The PDK used here is IHP SG13G2 with a modified .lib file: the timing, capacitance and power values were changed, while the .lef, .gds and wire RC files are unchanged. All results below are for the modified .lib, and differ from what the original PDK gives.

`src/rtl/pc_stack_pkg.sv`:
```
// Shared types and helpers for the program counter with return-address stack.
// Holds the operation encoding, its priority decoder and the stack-pointer width rule.
package pc_stack_pkg;

    typedef enum logic [2:0] {
        OP_HOLD,
        OP_INC,
        OP_LOAD,
        OP_RET,
        OP_CALL,
        OP_CLR
    } op_t;

    // The pointer must be able to count 0..depth inclusive.
    function automatic int sp_width(input int depth);
        return $clog2(depth + 1);
    endfunction

    // Only the highest-priority control bit is honoured in a cycle.
    function automatic op_t decode_op(input logic clr, input logic call, input logic ret,
                                      input logic load, input logic inc);
        if (clr)       return OP_CLR;
        else if (call) return OP_CALL;
        else if (ret)  return OP_RET;
        else if (load) return OP_LOAD;
        else if (inc)  return OP_INC;
        else           return OP_HOLD;
    endfunction

endpackage

```
`src/rtl/lifo_stack.sv`:
```
// Return-address LIFO: push ignored when full, pop ignored when empty.
// dout always shows the top entry; the entry array itself is never reset.
module lifo_stack
    import pc_stack_pkg::*;
#(
    parameter int  W     = 16,
    parameter int  DEPTH = 4,
    localparam int SP_W  = sp_width(DEPTH)
) (
    input  logic            clk,
    input  logic            rst,
    input  logic            clr,
    input  logic            push,
    input  logic            pop,
    input  logic [W-1:0]    din,
    output logic [W-1:0]    dout,
    output logic [SP_W-1:0] sp,
    output logic            full,
    output logic            empty
);

    logic [W-1:0] mem [DEPTH];

    assign full  = (sp == SP_W'(DEPTH));
    assign empty = (sp == '0);

    // Synchronous flush wins over push, which wins over pop.
    always_ff @(posedge clk or posedge rst) begin
        if (rst)                sp <= '0;
        else if (clr)           sp <= '0;
        else if (push && !full) sp <= sp + SP_W'(1);
        else if (pop && !empty) sp <= sp - SP_W'(1);
    end

    always_ff @(posedge clk) begin
        for (int i = 0; i < DEPTH; i++) begin
            if (!clr && push && !full && sp == SP_W'(i))
                mem[i] <= din;
        end
    end

    always_comb begin
        dout = '0;
        for (int i = 0; i < DEPTH; i++) begin
            if (sp == SP_W'(i + 1))
                dout = mem[i];
        end
    end

endmodule

```
`src/rtl/pc_stack.sv`:
```
// Program counter with clr/load/inc plus call/ret through a hardware return stack.
// out, sp and the sticky error flags are all registered.
module pc_stack
    import pc_stack_pkg::*;
#(
    parameter int  W     = 16,
    parameter int  DEPTH = 4,
    localparam int SP_W  = sp_width(DEPTH)
) (
    input  logic            clk,
    input  logic            rst,
    input  logic            clr,
    input  logic            inc,
    input  logic            load,
    input  logic            call,
    input  logic            ret,
    input  logic [W-1:0]    in,
    output logic [W-1:0]    out,
    output logic [SP_W-1:0] sp,
    output logic            full,
    output logic            empty,
    output logic            overflow,
    output logic            underflow
);

    op_t          op;
    logic [W-1:0] top;
    logic [W-1:0] next_pc;

    assign op      = decode_op(clr, call, ret, load, inc);
    assign next_pc = out + W'(1);

    lifo_stack #(.W(W), .DEPTH(DEPTH)) u_stack (
        .clk   (clk),
        .rst   (rst),
        .clr   (op == OP_CLR),
        .push  (op == OP_CALL),
        .pop   (op == OP_RET),
        .din   (next_pc),
        .dout  (top),
        .sp    (sp),
        .full  (full),
        .empty (empty)
    );

    // A call on a full stack still jumps; only the return address is lost.
    always_ff @(posedge clk or posedge rst) begin
        if (rst) begin
            out       <= '0;
            overflow  <= 1'b0;
            underflow <= 1'b0;
        end else begin
            case (op)
                OP_CLR: begin
                    out       <= '0;
                    overflow  <= 1'b0;
                    underflow <= 1'b0;
                end
                OP_CALL: begin
                    out <= in;
                    if (full) overflow <= 1'b1;
                end
                OP_RET: begin
                    if (empty) underflow <= 1'b1;
                    else       out <= top;
                end
                OP_LOAD: out <= in;
                OP_INC:  out <= next_pc;
                default: ;
            endcase
        end
    end

endmodule

```
`config.mk`:
```
export PLATFORM = ihp-sg13g2
export DESIGN_NAME = pc_stack
export DESIGN_NICKNAME = d
export VERILOG_FILES = /design/src/rtl/pc_stack_pkg.sv /design/src/rtl/lifo_stack.sv /design/src/rtl/pc_stack.sv
export SDC_FILE = /design/constraint.sdc
export NUM_CORES = 1
export LEC_CHECK = 0
export BUFFER_PORTS_ARGS = -buffer_cell sg13g2_buf_2
export CELL_PAD_IN_SITES_DETAIL_PLACEMENT = 0
export CELL_PAD_IN_SITES_GLOBAL_PLACEMENT = 2
export CORE_ASPECT_RATIO = 2
export CORE_MARGIN = 20
export CORE_UTILIZATION = 35
export CTS_CLUSTER_DIAMETER = 50
export DETAILED_ROUTE_END_ITERATION = 8
export GPL_TIMING_DRIVEN = 1
export HOLD_SLACK_MARGIN = 0.08
export LIB_FILES = /design/modified/sg13g2_stdcell_typ_1p20V_25C.lib
export PLACE_DENSITY_LB_ADDON = 0.1
export SLEW_MARGIN = 20
export SYNTH_ARGS = -nofsm -noshare
export SYNTH_HDL_FRONTEND = slang
export SYNTH_SLANG_ARGS = --single-unit
```
`constraint.sdc`:
```
create_clock -name clk -period 2 [get_ports clk]
set_clock_uncertainty 0.2 [all_clocks]
set_input_delay 0.1 -clock clk [delete_from_list [all_inputs] [get_ports clk]]
set_output_delay 0.1 -clock clk [all_outputs]
set_load 0.1 [all_outputs]
```
`ihp-sg13g2_excerpts/config.mk`:
```
# From ihp-sg13g2/config.mk (excerpt)
# A value set with ?= is a default, which the design's own settings replace.
export DONT_USE_CELLS += \
sg13g2_lgcp_1 \
sg13g2_sighold \
sg13g2_slgcp_1 \
sg13g2_dfrbp_2
export MIN_ROUTING_LAYER    ?= Metal2
export MAX_ROUTING_LAYER    ?= Metal5
```
`ihp-sg13g2_excerpts/tech.lef`:
```
# From ihp-sg13g2/lef/sg13g2_tech.lef (excerpt)
LAYER Metal2
  TYPE ROUTING ;
  DIRECTION VERTICAL ;
  PITCH 0.48 ;
  WIDTH 0.20 ;
END Metal2
LAYER Metal3
  TYPE ROUTING ;
  DIRECTION HORIZONTAL ;
  PITCH 0.42 ;
  WIDTH 0.20 ;
END Metal3
LAYER Metal4
  TYPE ROUTING ;
  DIRECTION VERTICAL ;
  PITCH 0.48 ;
  WIDTH 0.20 ;
END Metal4
LAYER Metal5
  TYPE ROUTING ;
  DIRECTION HORIZONTAL ;
  PITCH 0.42 ;
  WIDTH 0.20 ;
END Metal5
# From ihp-sg13g2/lef/sg13g2_stdcell.lef (excerpt)
SITE CoreSite
  CLASS CORE ;
  SIZE 0.48 BY 3.78 ;
END CoreSite
```
`ihp-sg13g2_excerpts/setRC.tcl`:
```
# From ihp-sg13g2/setRC.tcl (excerpt)
# Resistance in kohm and capacitance in pF, per um of wire. Final timing uses extracted values instead.
set_layer_rc -layer Metal2 -resistance 2.53519E-03 -capacitance 1.69121E-04
set_layer_rc -layer Metal3 -resistance 1.54329E-03 -capacitance 1.82832E-04
set_layer_rc -layer Metal4 -resistance 6.31424E-04 -capacitance 1.66454E-04
set_layer_rc -layer Metal5 -resistance 6.84051E-04 -capacitance 8.57431E-05
set_wire_rc -signal -resistance 2.07259E-03 -capacitance 1.73072E-04
set_wire_rc -clock -resistance 2.48603E-03 -capacitance 1.44812E-04
```
`ihp-sg13g2_excerpts/modified/cells.lib`:
```
/* modified .lib: these are not the original PDK's values */
/* Excerpt of the modified library that the flow read. Cells: for some kinds of gate, the type with
   the most total area after synthesis of the first run. It also covers part of the worst setup path
   after layout of the first run. Delay tables are given for some arcs of that path, cut to the rows
   and columns near its slews and loads. Further tables are examples, with their first few index
   points only. Everything else is left out. */
/* /design/modified/sg13g2_stdcell_typ_1p20V_25C.lib (modified) */
library (sg13g2_stdcell_typ_1p20V_25C) {
  delay_model : table_lookup;
  capacitive_load_unit (1,pf);
  leakage_power_unit : "1pW";
  time_unit : "1ns";
  voltage_unit : "1V";
  nom_voltage : 1.2;
  power_lut_template (POWER_7x7ds1) {
    variable_1 : input_transition_time;
    variable_2 : total_output_net_capacitance;
  }
  lu_table_template (TIMING_DELAY_7x7ds1) {
    variable_1 : input_net_transition;
    variable_2 : total_output_net_capacitance;
  }
  power_lut_template (passive_POWER_7x1ds1) {
    variable_1 : input_transition_time;
  }
  cell (sg13g2_a21oi_1) {
    area : 9.072;
    cell_leakage_power : 62.9624;
    pin (Y) {
      direction : "output";
      function : "!((A1*A2)+B1)";
      timing () {
        related_pin : "A1";
        timing_sense : negative_unate;
        timing_type : combinational;
        cell_rise (TIMING_DELAY_7x7ds1) {
          index_1 ("0.0186, 0.0966");
          index_2 ("0.001, 0.0234, 0.039");
          values ( \
            "0.0403428, 0.153685, 0.231113", \
            "0.0624771, 0.181599, 0.259392" \
          );
        }
      }
      internal_power () {
        related_pin : "B1";
        rise_power (POWER_7x7ds1) {
          index_1 ("0.0186, 0.0966");
          index_2 ("0.001, 0.0234");
          values ( \
            "0.00194021, 0.00232732", \
            "0.00188878, 0.00211201" \
          );
        }
      }
    }
    pin (A1) {
      direction : "input";
      capacitance : 0.00289336;
      rise_capacitance : 0.00286648;
      fall_capacitance : 0.00292024;
    }
    pin (A2) {
      direction : "input";
      capacitance : 0.00292751;
      rise_capacitance : 0.00297199;
      fall_capacitance : 0.00288303;
    }
    pin (B1) {
      direction : "input";
      capacitance : 0.00276316;
      rise_capacitance : 0.00283085;
      fall_capacitance : 0.00269548;
    }
  }
  cell (sg13g2_and2_1) {
    area : 9.072;
    cell_leakage_power : 100.455;
    pin (X) {
      direction : "output";
      function : "(A*B)";
      timing () {
        related_pin : "A";
        timing_sense : positive_unate;
        timing_type : combinational;
        cell_rise (TIMING_DELAY_7x7ds1) {
          index_1 ("0.0186, 0.0966, 0.174");
          index_2 ("0.001, 0.0234");
          values ( \
            "0.0576788, 0.117521", \
            "0.0856839, 0.146373", \
            "0.104062, 0.16547" \
          );
        }
      }
    }
    pin (A) {
      direction : "input";
      capacitance : 0.00343246;
      rise_capacitance : 0.0034349;
      fall_capacitance : 0.00343;
    }
    pin (B) {
      direction : "input";
      capacitance : 0.00342376;
      rise_capacitance : 0.00349583;
      fall_capacitance : 0.0033517;
    }
  }
  cell (sg13g2_buf_1) {
    area : 7.2576;
    cell_leakage_power : 54.0553;
    pin (X) {
      direction : "output";
      function : "A";
    }
    pin (A) {
      direction : "input";
      capacitance : 0.0028066;
      rise_capacitance : 0.00284299;
      fall_capacitance : 0.00277022;
    }
  }
  cell (sg13g2_buf_2) {
    area : 9.072;
    pin (X) {
      direction : "output";
      function : "A";
      timing () {
        related_pin : "A";
        timing_sense : positive_unate;
        timing_type : combinational;
        cell_rise (TIMING_DELAY_7x7ds1) {
          index_1 ("0.0186, 0.0966, 0.174");
          index_2 ("0.078, 0.1296, 0.216");
          values ( \
            "0.209059, 0.297559, 0.445647", \
            "0.256381, 0.344819, 0.492622", \
            "0.288082, 0.37663, 0.524484" \
          );
        }
      }
    }
    pin (A) {
      direction : "input";
      capacitance : 0.00324788;
      rise_capacitance : 0.00330212;
      fall_capacitance : 0.00319364;
    }
  }
  cell (sg13g2_dfrbpq_1) {
    area : 48.9888;
    cell_leakage_power : 362.466;
    pin (Q) {
      direction : "output";
      function : "IQ";
    }
    pin (CLK) {
      direction : "input";
      capacitance : 0.00274198;
      rise_capacitance : 0.00293966;
      fall_capacitance : 0.00251136;
      internal_power () {
        rise_power (passive_POWER_7x1ds1) {
          index_1 ("0.0186, 0.0966");
          values ( \
            "0.0160179, 0.0154577" \
          );
        }
      }
    }
    pin (D) {
      direction : "input";
      capacitance : 0.00140542;
      rise_capacitance : 0.00139543;
      fall_capacitance : 0.00141542;
    }
    pin (RESET_B) {
      direction : "input";
      capacitance : 0.00503579;
      rise_capacitance : 0.00504562;
      fall_capacitance : 0.0050276;
    }
    ff (IQ,IQN) {
      clear : "RESET_B'";
      clocked_on : "CLK";
      next_state : "D";
    }
  }
  cell (sg13g2_dfrbpq_2) {
    area : 50.8032;
    pin (Q) {
      direction : "output";
      function : "IQ";
      timing () {
        related_pin : "CLK";
        timing_sense : non_unate;
        timing_type : rising_edge;
        cell_fall (TIMING_DELAY_7x7ds1) {
          index_1 ("0.0186, 0.0966, 0.174");
          index_2 ("0.001, 0.0468");
          values ( \
            "0.183476, 0.252086", \
            "0.22481, 0.293341", \
            "0.252657, 0.321182" \
          );
        }
      }
    }
    pin (CLK) {
      direction : "input";
      capacitance : 0.00275127;
      rise_capacitance : 0.00294928;
      fall_capacitance : 0.00252025;
    }
    pin (D) {
      direction : "input";
      capacitance : 0.00140905;
      rise_capacitance : 0.0013992;
      fall_capacitance : 0.00141891;
    }
    pin (RESET_B) {
      direction : "input";
      capacitance : 0.00507941;
      rise_capacitance : 0.00508967;
      fall_capacitance : 0.00507087;
    }
    ff (IQ,IQN) {
      clear : "RESET_B'";
      clocked_on : "CLK";
      next_state : "D";
    }
  }
  cell (sg13g2_inv_1) {
    area : 5.4432;
    cell_leakage_power : 31.5016;
    pin (Y) {
      direction : "output";
      function : "!(A)";
      timing () {
        related_pin : "A";
        timing_sense : negative_unate;
        timing_type : combinational;
        cell_rise (TIMING_DELAY_7x7ds1) {
          index_1 ("0.0186, 0.0966");
          index_2 ("0.001, 0.0234, 0.039");
          values ( \
            "0.0195365, 0.0806521, 0.12173", \
            "0.0378417, 0.12101, 0.163725" \
          );
        }
      }
    }
    pin (A) {
      direction : "input";
      capacitance : 0.00346961;
      rise_capacitance : 0.00353223;
      fall_capacitance : 0.00340701;
    }
  }
  cell (sg13g2_mux2_1) {
    area : 18.144;
    cell_leakage_power : 157.657;
    pin (X) {
      direction : "output";
      function : "(!S*A0)+(S*A1)";
      timing () {
        related_pin : "A0";
        timing_sense : positive_unate;
        timing_type : combinational;
        cell_rise (TIMING_DELAY_7x7ds1) {
          index_1 ("0.0186, 0.0966");
          index_2 ("0.001, 0.0234, 0.039");
          values ( \
            "0.0800954, 0.151691, 0.196694", \
            "0.1161, 0.188033, 0.233133" \
          );
        }
      }
    }
    pin (A0) {
      direction : "input";
      capacitance : 0.00378155;
      rise_capacitance : 0.00383929;
      fall_capacitance : 0.00372379;
    }
    pin (A1) {
      direction : "input";
      capacitance : 0.00392307;
      rise_capacitance : 0.00398058;
      fall_capacitance : 0.00386556;
    }
    pin (S) {
      direction : "input";
      capacitance : 0.00686842;
      rise_capacitance : 0.00693136;
      fall_capacitance : 0.00680548;
    }
  }
  cell (sg13g2_nand2_1) {
    area : 7.2576;
    cell_leakage_power : 43.8726;
    pin (Y) {
      direction : "output";
      function : "!(A*B)";
    }
    pin (A) {
      direction : "input";
      capacitance : 0.00300137;
      rise_capacitance : 0.00304475;
      fall_capacitance : 0.00295799;
    }
    pin (B) {
      direction : "input";
      capacitance : 0.00309724;
      rise_capacitance : 0.00321987;
      fall_capacitance : 0.00297461;
    }
  }
  cell (sg13g2_nand2b_1) {
    area : 9.072;
    pin (Y) {
      direction : "output";
      function : "!(!A_N*B)";
      timing () {
        related_pin : "A_N";
        timing_sense : positive_unate;
        timing_type : combinational;
        cell_fall (TIMING_DELAY_7x7ds1) {
          index_1 ("0.0186, 0.0966, 0.174, 0.3294");
          index_2 ("0.001, 0.0234");
          values ( \
            "0.0670358, 0.169794", \
            "0.101498, 0.204891", \
            "0.122879, 0.22659", \
            "0.152637, 0.257518" \
          );
        }
      }
    }
    pin (A_N) {
      direction : "input";
      capacitance : 0.00233187;
      rise_capacitance : 0.00236298;
      fall_capacitance : 0.00230075;
    }
    pin (B) {
      direction : "input";
      capacitance : 0.00314638;
      rise_capacitance : 0.00326946;
      fall_capacitance : 0.00302332;
    }
  }
  cell (sg13g2_nor2_1) {
    area : 7.2576;
    cell_leakage_power : 34.8279;
    pin (Y) {
      direction : "output";
      function : "!(A+B)";
    }
    pin (A) {
      direction : "input";
      capacitance : 0.00340556;
      rise_capacitance : 0.00337364;
      fall_capacitance : 0.00343748;
    }
    pin (B) {
      direction : "input";
      capacitance : 0.00326935;
      rise_capacitance : 0.0033519;
      fall_capacitance : 0.00318678;
    }
  }
  cell (sg13g2_nor2_2) {
    area : 10.8864;
    pin (Y) {
      direction : "output";
      function : "!(A+B)";
      timing () {
        related_pin : "B";
        timing_sense : negative_unate;
        timing_type : combinational;
        cell_rise (TIMING_DELAY_7x7ds1) {
          index_1 ("0.0186, 0.0966, 0.174");
          index_2 ("0.001, 0.0234");
          values ( \
            "0.0282654, 0.0903787", \
            "0.0469423, 0.12125", \
            "0.0565529, 0.147068" \
          );
        }
      }
    }
    pin (A) {
      direction : "input";
      capacitance : 0.00649972;
      rise_capacitance : 0.00644851;
      fall_capacitance : 0.00655092;
    }
    pin (B) {
      direction : "input";
      capacitance : 0.00627684;
      rise_capacitance : 0.00644125;
      fall_capacitance : 0.00611241;
    }
  }
  cell (sg13g2_o21ai_1) {
    area : 9.072;
    cell_leakage_power : 93.7136;
    pin (Y) {
      direction : "output";
      function : "!((A1+A2)*B1)";
      timing () {
        related_pin : "A1";
        timing_sense : negative_unate;
        timing_type : combinational;
        cell_rise (TIMING_DELAY_7x7ds1) {
          index_1 ("0.0186, 0.0966, 0.174");
          index_2 ("0.001, 0.0234, 0.039");
          values ( \
            "0.0768677, 0.257171, 0.380632", \
            "0.109651, 0.294437, 0.418223", \
            "0.130967, 0.32633, 0.450569" \
          );
        }
      }
      internal_power () {
        related_pin : "B1";
        rise_power (POWER_7x7ds1) {
          index_1 ("0.0186, 0.0966");
          index_2 ("0.001, 0.0234");
          values ( \
            "0.0024166, 0.00314943", \
            "0.00219775, 0.00281263" \
          );
        }
      }
    }
    pin (A1) {
      direction : "input";
      capacitance : 0.00360756;
      rise_capacitance : 0.00370667;
      fall_capacitance : 0.00350844;
    }
    pin (A2) {
      direction : "input";
      capacitance : 0.00357444;
      rise_capacitance : 0.00377447;
      fall_capacitance : 0.00337442;
    }
    pin (B1) {
      direction : "input";
      capacitance : 0.0034343;
      rise_capacitance : 0.00353059;
      fall_capacitance : 0.00333801;
    }
  }
  cell (sg13g2_or3_1) {
    area : 12.7008;
    cell_leakage_power : 51.2077;
    pin (X) {
      direction : "output";
      function : "(A+B+C)";
      timing () {
        related_pin : "A";
        timing_sense : positive_unate;
        timing_type : combinational;
        cell_rise (TIMING_DELAY_7x7ds1) {
          index_1 ("0.0186, 0.0966, 0.174");
          index_2 ("0.001, 0.0234, 0.039");
          values ( \
            "0.0619741, 0.126909, 0.168871", \
            "0.101224, 0.166538, 0.208461", \
            "0.127909, 0.194271, 0.236158" \
          );
        }
      }
    }
    pin (A) {
      direction : "input";
      capacitance : 0.00277583;
      rise_capacitance : 0.00278715;
      fall_capacitance : 0.00276452;
    }
    pin (B) {
      direction : "input";
      capacitance : 0.00270456;
      rise_capacitance : 0.00274389;
      fall_capacitance : 0.00266524;
    }
    pin (C) {
      direction : "input";
      capacitance : 0.0025713;
      rise_capacitance : 0.00267435;
      fall_capacitance : 0.00246825;
    }
  }
  cell (sg13g2_tiehi) {
    area : 7.2576;
    cell_leakage_power : 39.4849;
    pin (L_HI) {
      direction : "output";
      function : "1";
    }
  }
  cell (sg13g2_xor2_1) {
    area : 14.5152;
    cell_leakage_power : 107.194;
    pin (X) {
      direction : "output";
      function : "(A^B)";
      timing () {
        related_pin : "A";
        timing_sense : non_unate;
        timing_type : combinational;
        cell_rise (TIMING_DELAY_7x7ds1) {
          index_1 ("0.0186, 0.0966");
          index_2 ("0.001, 0.0234, 0.039");
          values ( \
            "0.0563772, 0.18304, 0.269792", \
            "0.083846, 0.214816, 0.30185" \
          );
        }
      }
    }
    pin (A) {
      direction : "input";
      capacitance : 0.00827319;
      rise_capacitance : 0.00837166;
      fall_capacitance : 0.00817471;
    }
    pin (B) {
      direction : "input";
      capacitance : 0.00739528;
      rise_capacitance : 0.00751215;
      fall_capacitance : 0.00727841;
    }
  }
}
```
The following results are with the modified .lib, not the original.
==> The excerpt's cells in the synthesized netlist of the first run <==
{ "synth_cells_by_type": {"columns": ["cell_type", "count", "total_area_um2"], "rows": [
  ["dfrbpq_1", 85, 4164.0],
  ["o21ai_1", 54, 489.9],
  ["a21oi_1", 45, 408.2],
  ["nand2_1", 56, 406.4],
  ["nor2_1", 53, 384.7],
  ["mux2_1", 18, 326.6],
  ["buf_1", 27, 196.0],
  ["xor2_1", 9, 130.6],
  ["buf_2", 11, 99.8],
  ["and2_1", 10, 90.7],
  ["nand2b_1", 5, 45.4],
  ["inv_1", 7, 38.1],
  ["or3_1", 3, 38.1],
  ["tiehi", 1, 7.3],
  ["other types (18)", 112, 1316.6],
  ["all cells", 496, 8142.4]
]} }

==> Cell delays on the worst setup path of the routed design of the first run <==
Extracted parasitics: loads include the wires, and delays are computed at the effective capacitance, not at the whole load.
{ "layout_path_start": {"path_kind": "register to output", "launch_clk_at_ns": 0.4174} }
{ "layout_path_arcs": {"columns": ["cell_type", "arc", "edges", "input_wire_delay_ns", "input_transition_ns", "fanout", "output_load_pF", "arc_delay_ns", "out_arrival_ns"], "rows": [
  ["dfrbpq_2", "CLK -> Q", "rise -> fall", 0.0000, 0.0410, 7, 0.0363, 0.2478, 0.6652],
  ["buf_1", "A -> X", "fall -> fall", 0.0003, 0.0748, 4, 0.0291, 0.1787, 0.8442],
  ["buf_1", "A -> X", "fall -> fall", 0.0004, 0.1183, 8, 0.0342, 0.2114, 1.0560],
  ["nand2b_1", "A_N -> Y", "fall -> fall", 0.0008, 0.1374, 1, 0.0068, 0.1398, 1.1965],
  ["nor2_2", "B -> Y", "fall -> rise", 0.0001, 0.0778, 3, 0.0139, 0.0836, 1.2801],
  ["buf_2", "A -> X", "rise -> rise", 0.0001, 0.0753, 1, 0.1039, 0.2867, 1.5669]
]} }
{ "layout_path_end": {"arrival_ns": 1.5686, "t_required_ns": 1.7000, "setup_slack_ns": 0.1314} }

The following results are with the modified .lib, not the original.
==> metrics.txt, run 1 <==
y dimension of the die roughly 260 um; Hold WC Path Type register to register; post-synth top area share 0.511; CP arrival 1.57 ns; placed cell count 624; Ys Warns 1; register area 4180 sq um; min setup slack post-route between 0.1 and 0.15 ns; nets ~690; RD Place Congestion between 0.4 and 0.5; Final Cycle Share 0.934; status complete, but fails checks; worst skew pair latency ~0.42 ns; routed wire length 19.0 mm; IO buf count 45; Slowest cell on crit path buf_2; share of layout cells above drive strength 1 0.122; buffer and inverter count on the worst path 3; setup TNS 0 ns; Max-Cap Viols 0; total core area 22800 sq um; most used flip-flop cell after synthesis dfrbpq_1; RSZ-0062 raised after global routing no; CTS Buf Count 17; Critical Path End Type primary output; GRT overflow 0; Critical Path RT between 1.5 and 2 ns; wire per inst 28.0 um; count leader, synth dfrbpq_1; VDD IR max just under 0.008 V; Hold Crit Start u_stack.mem[1][12]; vias in the first global route 4045; Slew headroom 0.810; CP max FO 8; Final Non-Filler Cells roughly 700; Reg2Reg Depth 5; clk root buf buf_8; WHS about 0.12 ns; minimum clock period ~1.9 ns; Resized cells post-CTS 0; Yosys cell types 32; Hold Path Depth 2; ANT nets after route 0; cell mode on critical path buf_1; FMAX approximately 0.54 GHz; DP HPWL 15.1 mm; Max clock buf depth 2; hold worst-path end u_stack.mem[1][12]; initial antenna violation count 0; failing checks max-fanout violations; largest net degree at the start of global routing 17; Initial Util 0.358; Worst Setup SP u_stack.sp[0]; Fin. Hold Viols 0; FF-to-FF Start out[2]; top cells by count, synth dfrbpq_1 (85), nand2_1 (56), o21ai_1 (54); max-fanout violation count 1; Total Routing Usage GR 0.0713; Cell Pwr Density between 600 and 700 nW/um^2; DR iter-0 viols 220; multi-input logic area 3570 sq um; Yosys top cell by area dfrbpq_1; Pleak approximately 550 nW; CTS tree done; pre-CTS WS 0.136 ns; max-slew violation count 0; IO Pins 46; post-route core utilization 0.457; via count 4008; row count 56; TritonCTS Sinks 85; DRC Markers 0; Top delay family on crit path buffers and inverters; Antenna Cells 0; worst slew pin tran between 0.4 and 0.5 ns; H-tree Lvls 4; DR pass1 iterations 4; clock slew seen by the registers of the worst setup and hold paths 0.04 ns; max incr delay on CP just under 0.3 ns; critical path depth 5; Die ar. approximately 38000 sq um; CP Launch Type register; CP Class register to primary output; Taps Inserted 0; post-synthesis area per instance approximately 16 sq um; Syn Inst Count 496; die width 148 um; Synth Register Bits between 80 and 90; post-synthesis cell area roughly 8100 sq um; filler instances around 1400; R2R Setup Slk ~0.13 ns; first-pass GRT wire length between 20 and 30 mm; Reg2Reg Capture Point u_stack.mem[0][15]; Setup Viol. Count Final 0; worst-path cell chain buf_1, buf_1, nand2b_1, nor2_2, buf_2; post-synthesis sequential area ratio 0.511; Area Overhead vs Synth 27.9%; Area contributors post-synth dfrbpq_1 (51%), o21ai_1 (6.0%), a21oi_1 (5.0%); vias per cell 5.89
-- worst max-delay path by stage --
stage                               endpoint  slack (ns)
after floorplan           u_stack.mem[0][15]       0.002
after global placement    u_stack.mem[0][10]        0.17
after detailed placement  u_stack.mem[0][10]        0.14
after CTS                               full        0.11
after global routing      u_stack.mem[0][15]       0.002
final                                   full        0.13
-- placed cells by master (no fill, tap or decap) --
cell type / count
buf_16: 16
nand4_1: 8
or3_1: 3
buf_1: 70
or4_2: 1
buf_8: 3
nand2_1: 55
nor2b_1: 15
nor2_1: 52
nor3_2: 2
nor2_2: 1
and3_1: 5
and2_1: 10
nand2b_1: 5
nand3_1: 15
a22oi_1: 17
a221oi_1: 13
nand2_2: 1
or4_1: 2
xor2_1: 9
inv_1: 7
mux2_1: 18
xnor2_1: 8
nand3b_1: 4
dfrbpq_1: 78
nor3_1: 8
a21oi_1: 45
dlygate4sd3_1: 24
dfrbpq_2: 7
buf_2: 50
nor4_1: 6
and4_1: 2
buf_4: 1
tiehi: 64
nor4_2: 1
or2_1: 1
o21ai_1: 54
-- through the flow --
stage	power (mW)	area, sq um
finish	6.72	10400
floorplan	4.76	8630
global placement	4.94	9140
detailed placement	4.96	9140
CTS	6.76	10400
global route	6.93	10400
-- report_power, final --
group          switching, mW  internal (mW)
clock network          0.626           1.15
logic                  0.436          0.258
registers              0.154           4.10
total                   1.22           5.50
-- area by class of cell --
cell class / count / area share
Sequential cell: 85 / 0.401
Timing Repair Buffer: 132 / 0.125
Inverter: 7 / 0.00366
Tie cell: 64 / 0.0446
Clock buffer: 32 / 0.0824
Multi-Input combinational cell: 361 / 0.343
-- state kept, by name (all words and copies together) (netlist names) --
register and count:
u_stack.mem 64, out 16, u_stack.sp 3, overflow 1
underflow 1
-- per-layer routing --
| layer | share of wire | wire length (um) | GRT usage | vias up |
|---|---|---|---|---|
| Metal3 | 0.39 | 7510 | 0.0988 | 74 |
| Metal2 | 0.58 | 11100 | 0.197 | 1833 |
| Metal5 | 0 | 0 | 0 | - |
| Metal1 | - | - | - | 2101 |
| Metal4 | 0.025 | 484 | 0.00147 | 0 |
-- worst reg2reg max path, stage delays in order, from the launching register on --
cell and delay, ns:
dfrbpq_1 0.29, nand4_1 0.29, nor4_2 0.41, nand3_1 0.21, xor2_1 0.17, o21ai_1 0.15
-- timing repair --
action | in CTS | in global routing
setup endpoints to repair | 0 | 2
hold endpoints to repair | 26 | 0
setup buffers | 0 | 1
hold buffers | 24 | 0
-- kinds of logic after synthesis --
kind of cell	share of synthesized area
multiplexers	0.0401
buffers and inverters	0.0515
AND/OR/NAND/NOR	0.210
XOR/XNOR	0.0303
other	0.000891
flip-flops	0.511
AO/OA/AOI/OAI	0.156
(Power assumes the default switching activity.)
==> run 2, diff against run 1 <==
Settings changed: CORE_UTILIZATION 35 to 43.
Clock period 2 ns to 2.2 ns, I/O delays scaled along.
The following results are with the modified .lib, not the original.
==> run 2 against run 1 <==
  * The run still ends with max-fanout violations unresolved
  * Hold slack improved by 0.0020 ns
  * Worst setup slack got worse by 0.040 ns
  * Design area about the same
  * Largest cell class unchanged
==> metrics.txt, run 2 (synthesis results as in run 1) <==
status complete, but fails checks; failing checks max-fanout violations; Antenna Cells 0; CP Class input port to register; max reg flops 64; Total Routing Usage GR 0.0832; Hold Crit Start u_stack.mem[1][12]; CP arrival between 2 and 2.5 ns; Final Cycle Share 0.959; Fin. Hold Viols 0; IO buf count 45; worst slew pin tran 0.548 ns; DR pass1 iterations 4; ANT nets after route 0; CTS tree done; GRT overflow 0; placed inst area slightly above 9000 sq um; Critical Path End Type register; Cell Pwr Density between 500 and 600 nW/um^2; Max-Cap Viols 0; vias per cell roughly 6; Taps Inserted 0; vias in the first global route approximately 4000; clk root buf buf_8; y dimension of the die about 230 um; Setup Viol. Count Final 0; Die ar. ~32000 sq um; max incr delay on CP roughly 0.51 ns; Slowest cell on crit path dlygate4sd3_1; commonest non-fill, non-tap cells in the layout dfrbpq_1 (84), buf_1 (74), tiehi (64), nand2_1 (56), o21ai_1 (54); die width approximately 140 um; top flop regs u_stack.mem (64), out (16), u_stack.sp (3); first-pass GRT wire length around 29 mm; IO Pins between 40 and 50; Routed Metal2 length about 11 mm; worst skew pair latency about 0.42 ns; Slew headroom 0.782; max-slew violation count 0; most common cell after layout, fill and taps aside dfrbpq_1; clock slew seen by the registers of the worst setup and hold paths approximately 0.040 ns; CP max FO 8; CP Launch Type input port; setup TNS 0 ns; routed wl Metal4 approximately 840 um; minimum clock period ~2.1 ns; Clk pwr share 0.262; Area Overhead vs Synth 27.9%; H-tree Lvls 4; RD Place Congestion between 0.5 and 0.6; largest net degree at the start of global routing 17; wire per inst between 20 and 30 um; max-fanout violation count 1; VDD IR max roughly 0.0058 V; total core area about 18000 sq um; Critical Path RT 2.28 ns; CTS Buf Count 17; Hold WC Path Type register to register; worst-path cell chain dlygate4sd3_1, buf_2, nor2b_1, nand2_1, a21oi_1, a221oi_1, dlygate4sd3_1, o21ai_1; FMAX 0.474 GHz; share of layout cells above drive strength 1 0.108; Post-CTS Setup Inserts 0; DRC Markers 0; initial antenna violation count 0; via count approximately 4100; Biggest register u_stack.mem; Pleak ~360 nW; row count 50; internal power 5.00 mW; Switching Fraction 0.182; P_sw around 1.1 mW; Design Area, Final around 10000 sq um; nets ~700; Worst Setup SP ret; FF-to-FF Start u_stack.sp[1]; sequential fraction of design power 0.634; RSZ-0062 raised after global routing no; DR WL Metal3 between 7 and 8 mm; routed wire length ~19 mm; TritonCTS Sinks between 80 and 90; Final Non-Filler Cells 685; placed cell count roughly 630; Max clock buf depth 2; DP HPWL 14.9 mm; cell mode on critical path dlygate4sd3_1; Comb pwr share 0.103; Initial Util 0.444; DR iter-0 viols roughly 250
==> run 2: cell types whose count changed in the layout (fill, tap and decap cells not counted) <==
cell           change
nand2_2            -1
buf_2              -1
buf_1              +4
buf_8              -2
dlygate4sd3_1      +2
dfrbpq_2           -6
nand2_1            +1
dfrbpq_1           +6
buf_4              +1
==> run 2: power by group through the flow <==
| stage | logic [mW] | clock network [mW] | registers, mW |
|---|---|---|---|
| 2_1_floorplan | 0.366 | 0 | 3.96 |
| 3_3_place_gp | 0.591 | 0 | 3.90 |
| 3_5_place_dp | 0.605 | 0 | 3.91 |
| 4_1_cts | 0.635 | 1.63 | 3.87 |
| 5_1_grt | 0.700 | 1.69 | 3.90 |
| 6_report | 0.632 | 1.60 | 3.88 |
==> run 2: path summary, 6_finish.rpt <==
| check | slack [ns] | cells past startpoint | end |
|---|---|---|---|
| worst min-delay path | 0.12 | 2 | u_stack.mem[1][12] |
| max in group asynchronous | 1.06 | 4 | u_stack.sp[0] |
| min in group asynchronous | 0.36 | 3 | out[8] |
| worst max-delay path | 0.09 | 8 | out[10] |
| worst min register to register | 0.12 | 2 | u_stack.mem[1][12] |
| worst max register to register | 0.12 | 9 | out[10] |
==> run 2: cell type report <==
cell class / count / area, sq um
multi-input cells: 361 / 3560
flip-flops and latches: 85 / 4170
fillers: 1051 / 7910
inverters: 7 / 38.1
tie cells: 64 / 464
repair buffers: 136 / 1330
clock buffers: 32 / 858
==> run 2: what timing repair did <==
| action | CTS | global route |
|---|---|---|
| gates resized for setup | 0 | 1 |
| endpoints found under the setup margin | 0 | 1 |
| hold buffers | 26 | 0 |
| endpoints found under the hold margin | 32 | 0 |
==> run 2: critical path, delay by kind of cell <==
family,cells,cell delay [ns]
buffers and inverters,3,1.09
and+or+nand+nor,2,0.62
AOI/OAI and AO/OA,3,0.36
==> run 2: through the flow <==
| stage | worst slack [ns] | power [mW] | utilization | hold slack (ns) |
|---|---|---|---|---|
| 5_1_grt | 0.00403 | 6.29 | 0.568 | 0.131 |
| 4_1_cts | 0.0815 | 6.14 | 0.568 | 0.116 |
| 3_3_place_gp | 0.356 | 4.49 | 0.498 | 0.0917 |
| 2_1_floorplan | 0.00751 | 4.33 | - | 0.0220 |
| 6_report | 0.0909 | 6.11 | 0.568 | 0.118 |
| 3_5_place_dp | 0.312 | 4.51 | 0.498 | 0.0922 |
==> run 2: metal layers <==
metal   up-vias  part of all wire  global-route usage
Metal5        -                 0                   0
Metal1     2114                 -                   -
Metal3       90              0.39               0.115
Metal4        0             0.045                   0
Metal2     1874              0.56               0.234
==> run 3, diff against run 2 <==
--- a/config.mk
+++ b/config.mk
@@ -11,5 +11,5 @@
 export CORE_ASPECT_RATIO = 2
 export CORE_MARGIN = 20
-export CORE_UTILIZATION = 43
+export CORE_UTILIZATION = 45
 export CTS_CLUSTER_DIAMETER = 50
 export DETAILED_ROUTE_END_ITERATION = 8
@@ -21,3 +21,4 @@
 export SYNTH_ARGS = -nofsm -noshare
 export SYNTH_HDL_FRONTEND = slang
+export SYNTH_HIERARCHICAL = 1
 export SYNTH_SLANG_ARGS = --single-unit
--- a/constraint.sdc
+++ b/constraint.sdc
@@ -3,3 +3,3 @@
 set_input_delay 0.11 -clock clk [delete_from_list [all_inputs] [get_ports clk]]
 set_output_delay 0.11 -clock clk [all_outputs]
-set_load 0.1 [all_outputs]
+set_load 0.01 [all_outputs]
The following results are with the modified .lib, not the original.
==> run 3 against run 2 <==
  * The run still ends with max-fanout violations unresolved
  * Sequential power is 9.3% lower
  * Global-route usage is 0.14 points lower
  * Count of clock-buffer cells in the layout is 4 lower
==> metrics.txt, run 3 <==
status complete, but fails checks; failing checks max-fanout violations; Final Cycle Share 0.923; filler instances 990; Die ar. 31800 sq um; first-pass GRT wire length about 27 mm; multi-input logic area roughly 3700 sq um; DP HPWL ~14 mm; Max clock buf depth 2; IO Pins between 40 and 50; row count 50; wire per inst approximately 30 um; Yosys cell types 34; commonest non-fill, non-tap cells in the layout dfrbpq_1 (85), mux2_1 (82), tiehi (64), buf_2 (53), buf_1 (52); CP Class register to register; clock slew seen by the registers of the worst setup and hold paths approximately 0.04 ns; vias in the first global route about 3800; IO buf count 45; initial antenna violation count 0; H-tree Lvls 4; Pleak approximately 360 nW; max reg flops 64; placed inst area just over 9000 sq um; Synth Register Bits 85; Area contributors post-synth dfrbpq_1 (50%), mux2_1 (18%), a22oi_1 (3.4%); Design Area, Final 10400 sq um; total core area 18100 sq um; most common cell after layout, fill and taps aside dfrbpq_1; Syn Inst Count 420; minimum clock period between 2 and 2.5 ns; Post-CTS Setup Inserts 0; nets 616; clk root buf buf_8; Setup Viol. Count Final 0; Slew headroom 0.792; ANT nets after route 0; CP arrival roughly 2.1 ns; Max-Cap Viols 0; count leader, synth dfrbpq_1; RSZ-0062 raised after global routing no; VDD IR max about 0.0045 V; via count 3678; RD Place Congestion between 0.4 and 0.5; Switching Fraction 0.158; share of layout cells above drive strength 1 0.130; Antenna Cells 0; max-slew violation count 0; FMAX between 0.4 and 0.5 GHz; routed wire length around 18 mm; Taps Inserted 0; register area 4160 sq um; post-synthesis area per instance 19.9 sq um; DR pass1 iterations 4; Fin. Hold Viols 0; internal power 4.67 mW; Total Routing Usage GR 0.0818; worst skew pair latency about 0.42 ns; most used flip-flop cell after synthesis dfrbpq_1; Area Overhead vs Synth 24.1%; P_sw 0.875 mW; sequential fraction of design power 0.634; DR iter-0 viols around 210; CTS tree done; GRT overflow 0; y dimension of the die ~230 um; CP max FO 6; top cells by count, synth dfrbpq_1 (85), mux2_1 (82), o21ai_1 (27); Hold WC Path Type register to register; largest net degree at the start of global routing 17; Yosys top cell by area dfrbpq_1; post-synthesis sequential area ratio 0.497; worst slew pin tran 0.521 ns; die width ~140 um; post-synth top area share 0.497; setup TNS 0 ns; Comb pwr share 0.081; Biggest register u_stack/mem; DRC Markers 0; max-fanout violation count 1; Clk pwr share 0.284; Ys Warns 4; Critical Path End Type register; vias per cell 6.11; Initial Util 0.462; post-synthesis cell area approximately 8400 sq um; top flop regs u_stack/mem (64), out (16), u_stack/sp (3); CP Launch Type register; TritonCTS Sinks 85; CTS Buf Count 17; Cell Pwr Density between 500 and 600 nW/um^2; Critical Path RT 2.29 ns
-- run 3: area by class of cell --
cell class / instances / area share
Multi-Input combinational cell: 297 / 0.355
Sequential cell: 85 / 0.401
Inverter: 8 / 0.00419
Clock buffer: 28 / 0.0798
Tie cell: 64 / 0.0447
Timing Repair Buffer: 120 / 0.116
-- run 3: timing repair --
action	in CTS	in global routing
hold endpoints to repair	28	0
endpoints found under the setup margin	0	3
hold buffers	26	0
resized for setup	0	2
-- run 3: logic make-up (layout without fill, tap and decap cells) --
| family | count (synthesis) | in the layout | share of synthesized area |
|---|---|---|---|
| buf+inv | 37 | 156 | 0.0613 |
| simple gates | 113 | 113 | 0.127 |
| other cells | 1 | 64 | 0.000867 |
| mux | 82 | 82 | 0.178 |
| flops | 85 | 85 | 0.497 |
| xor+xnor | 16 | 16 | 0.0277 |
| compound gates | 86 | 86 | 0.108 |
-- run 3: final timing paths --
check	from	cells after the start	slack, ns	endpoint
worst max register to register	out[1]	7	0.17	out[2]
worst max-delay path	out[1]	7	0.17	out[2]
max in group asynchronous	rst	4	1.07	out[5]
worst min register to register	underflow	2	0.14	underflow
min in group asynchronous	rst	3	0.27	u_stack/sp[1]
worst min-delay path	underflow	2	0.14	underflow
-- run 3: power by group through the flow --
stage / clock network (mW) / logic, mW / registers [mW]
floorplan: 0 / 0.294 / 3.54
global route: 1.67 / 0.494 / 3.53
finish: 1.58 / 0.452 / 3.52
CTS: 1.60 / 0.454 / 3.52
global placement: 0 / 0.420 / 3.55
detailed placement: 0 / 0.426 / 3.55
-- run 3: critical path, stage by stage, from the launching register on --
cell and delay, ns:
dfrbpq_1 0.24, buf_1 0.23, nand2_1 0.12, xnor2_1 0.34
a22oi_1 0.12, dlygate4sd3_1 0.51, nand2_1 0.05, mux2_1 0.09
-- run 3: metal layers --
layer	vias up	GRT usage	routed length (um)
Metal4	0	0	841
Metal2	1700	0.236	10800
Metal3	86	0.104	6620
Metal5	-	0	0
Metal1	1892	-	-
-- run 3: through the flow --
stage	instances	power, mW	setup WS (ns)	hold WS, ns	utilization
CTS	602	5.57	0.141	0.147	0.573
floorplan	483	3.83	0.364	-0.0327	-
detailed placement	548	3.98	0.161	0.0898	0.504
finish	602	5.55	0.169	0.142	0.573
global route	602	5.69	0.0712	0.160	0.573
global placement	548	3.97	0.154	0.0922	0.504
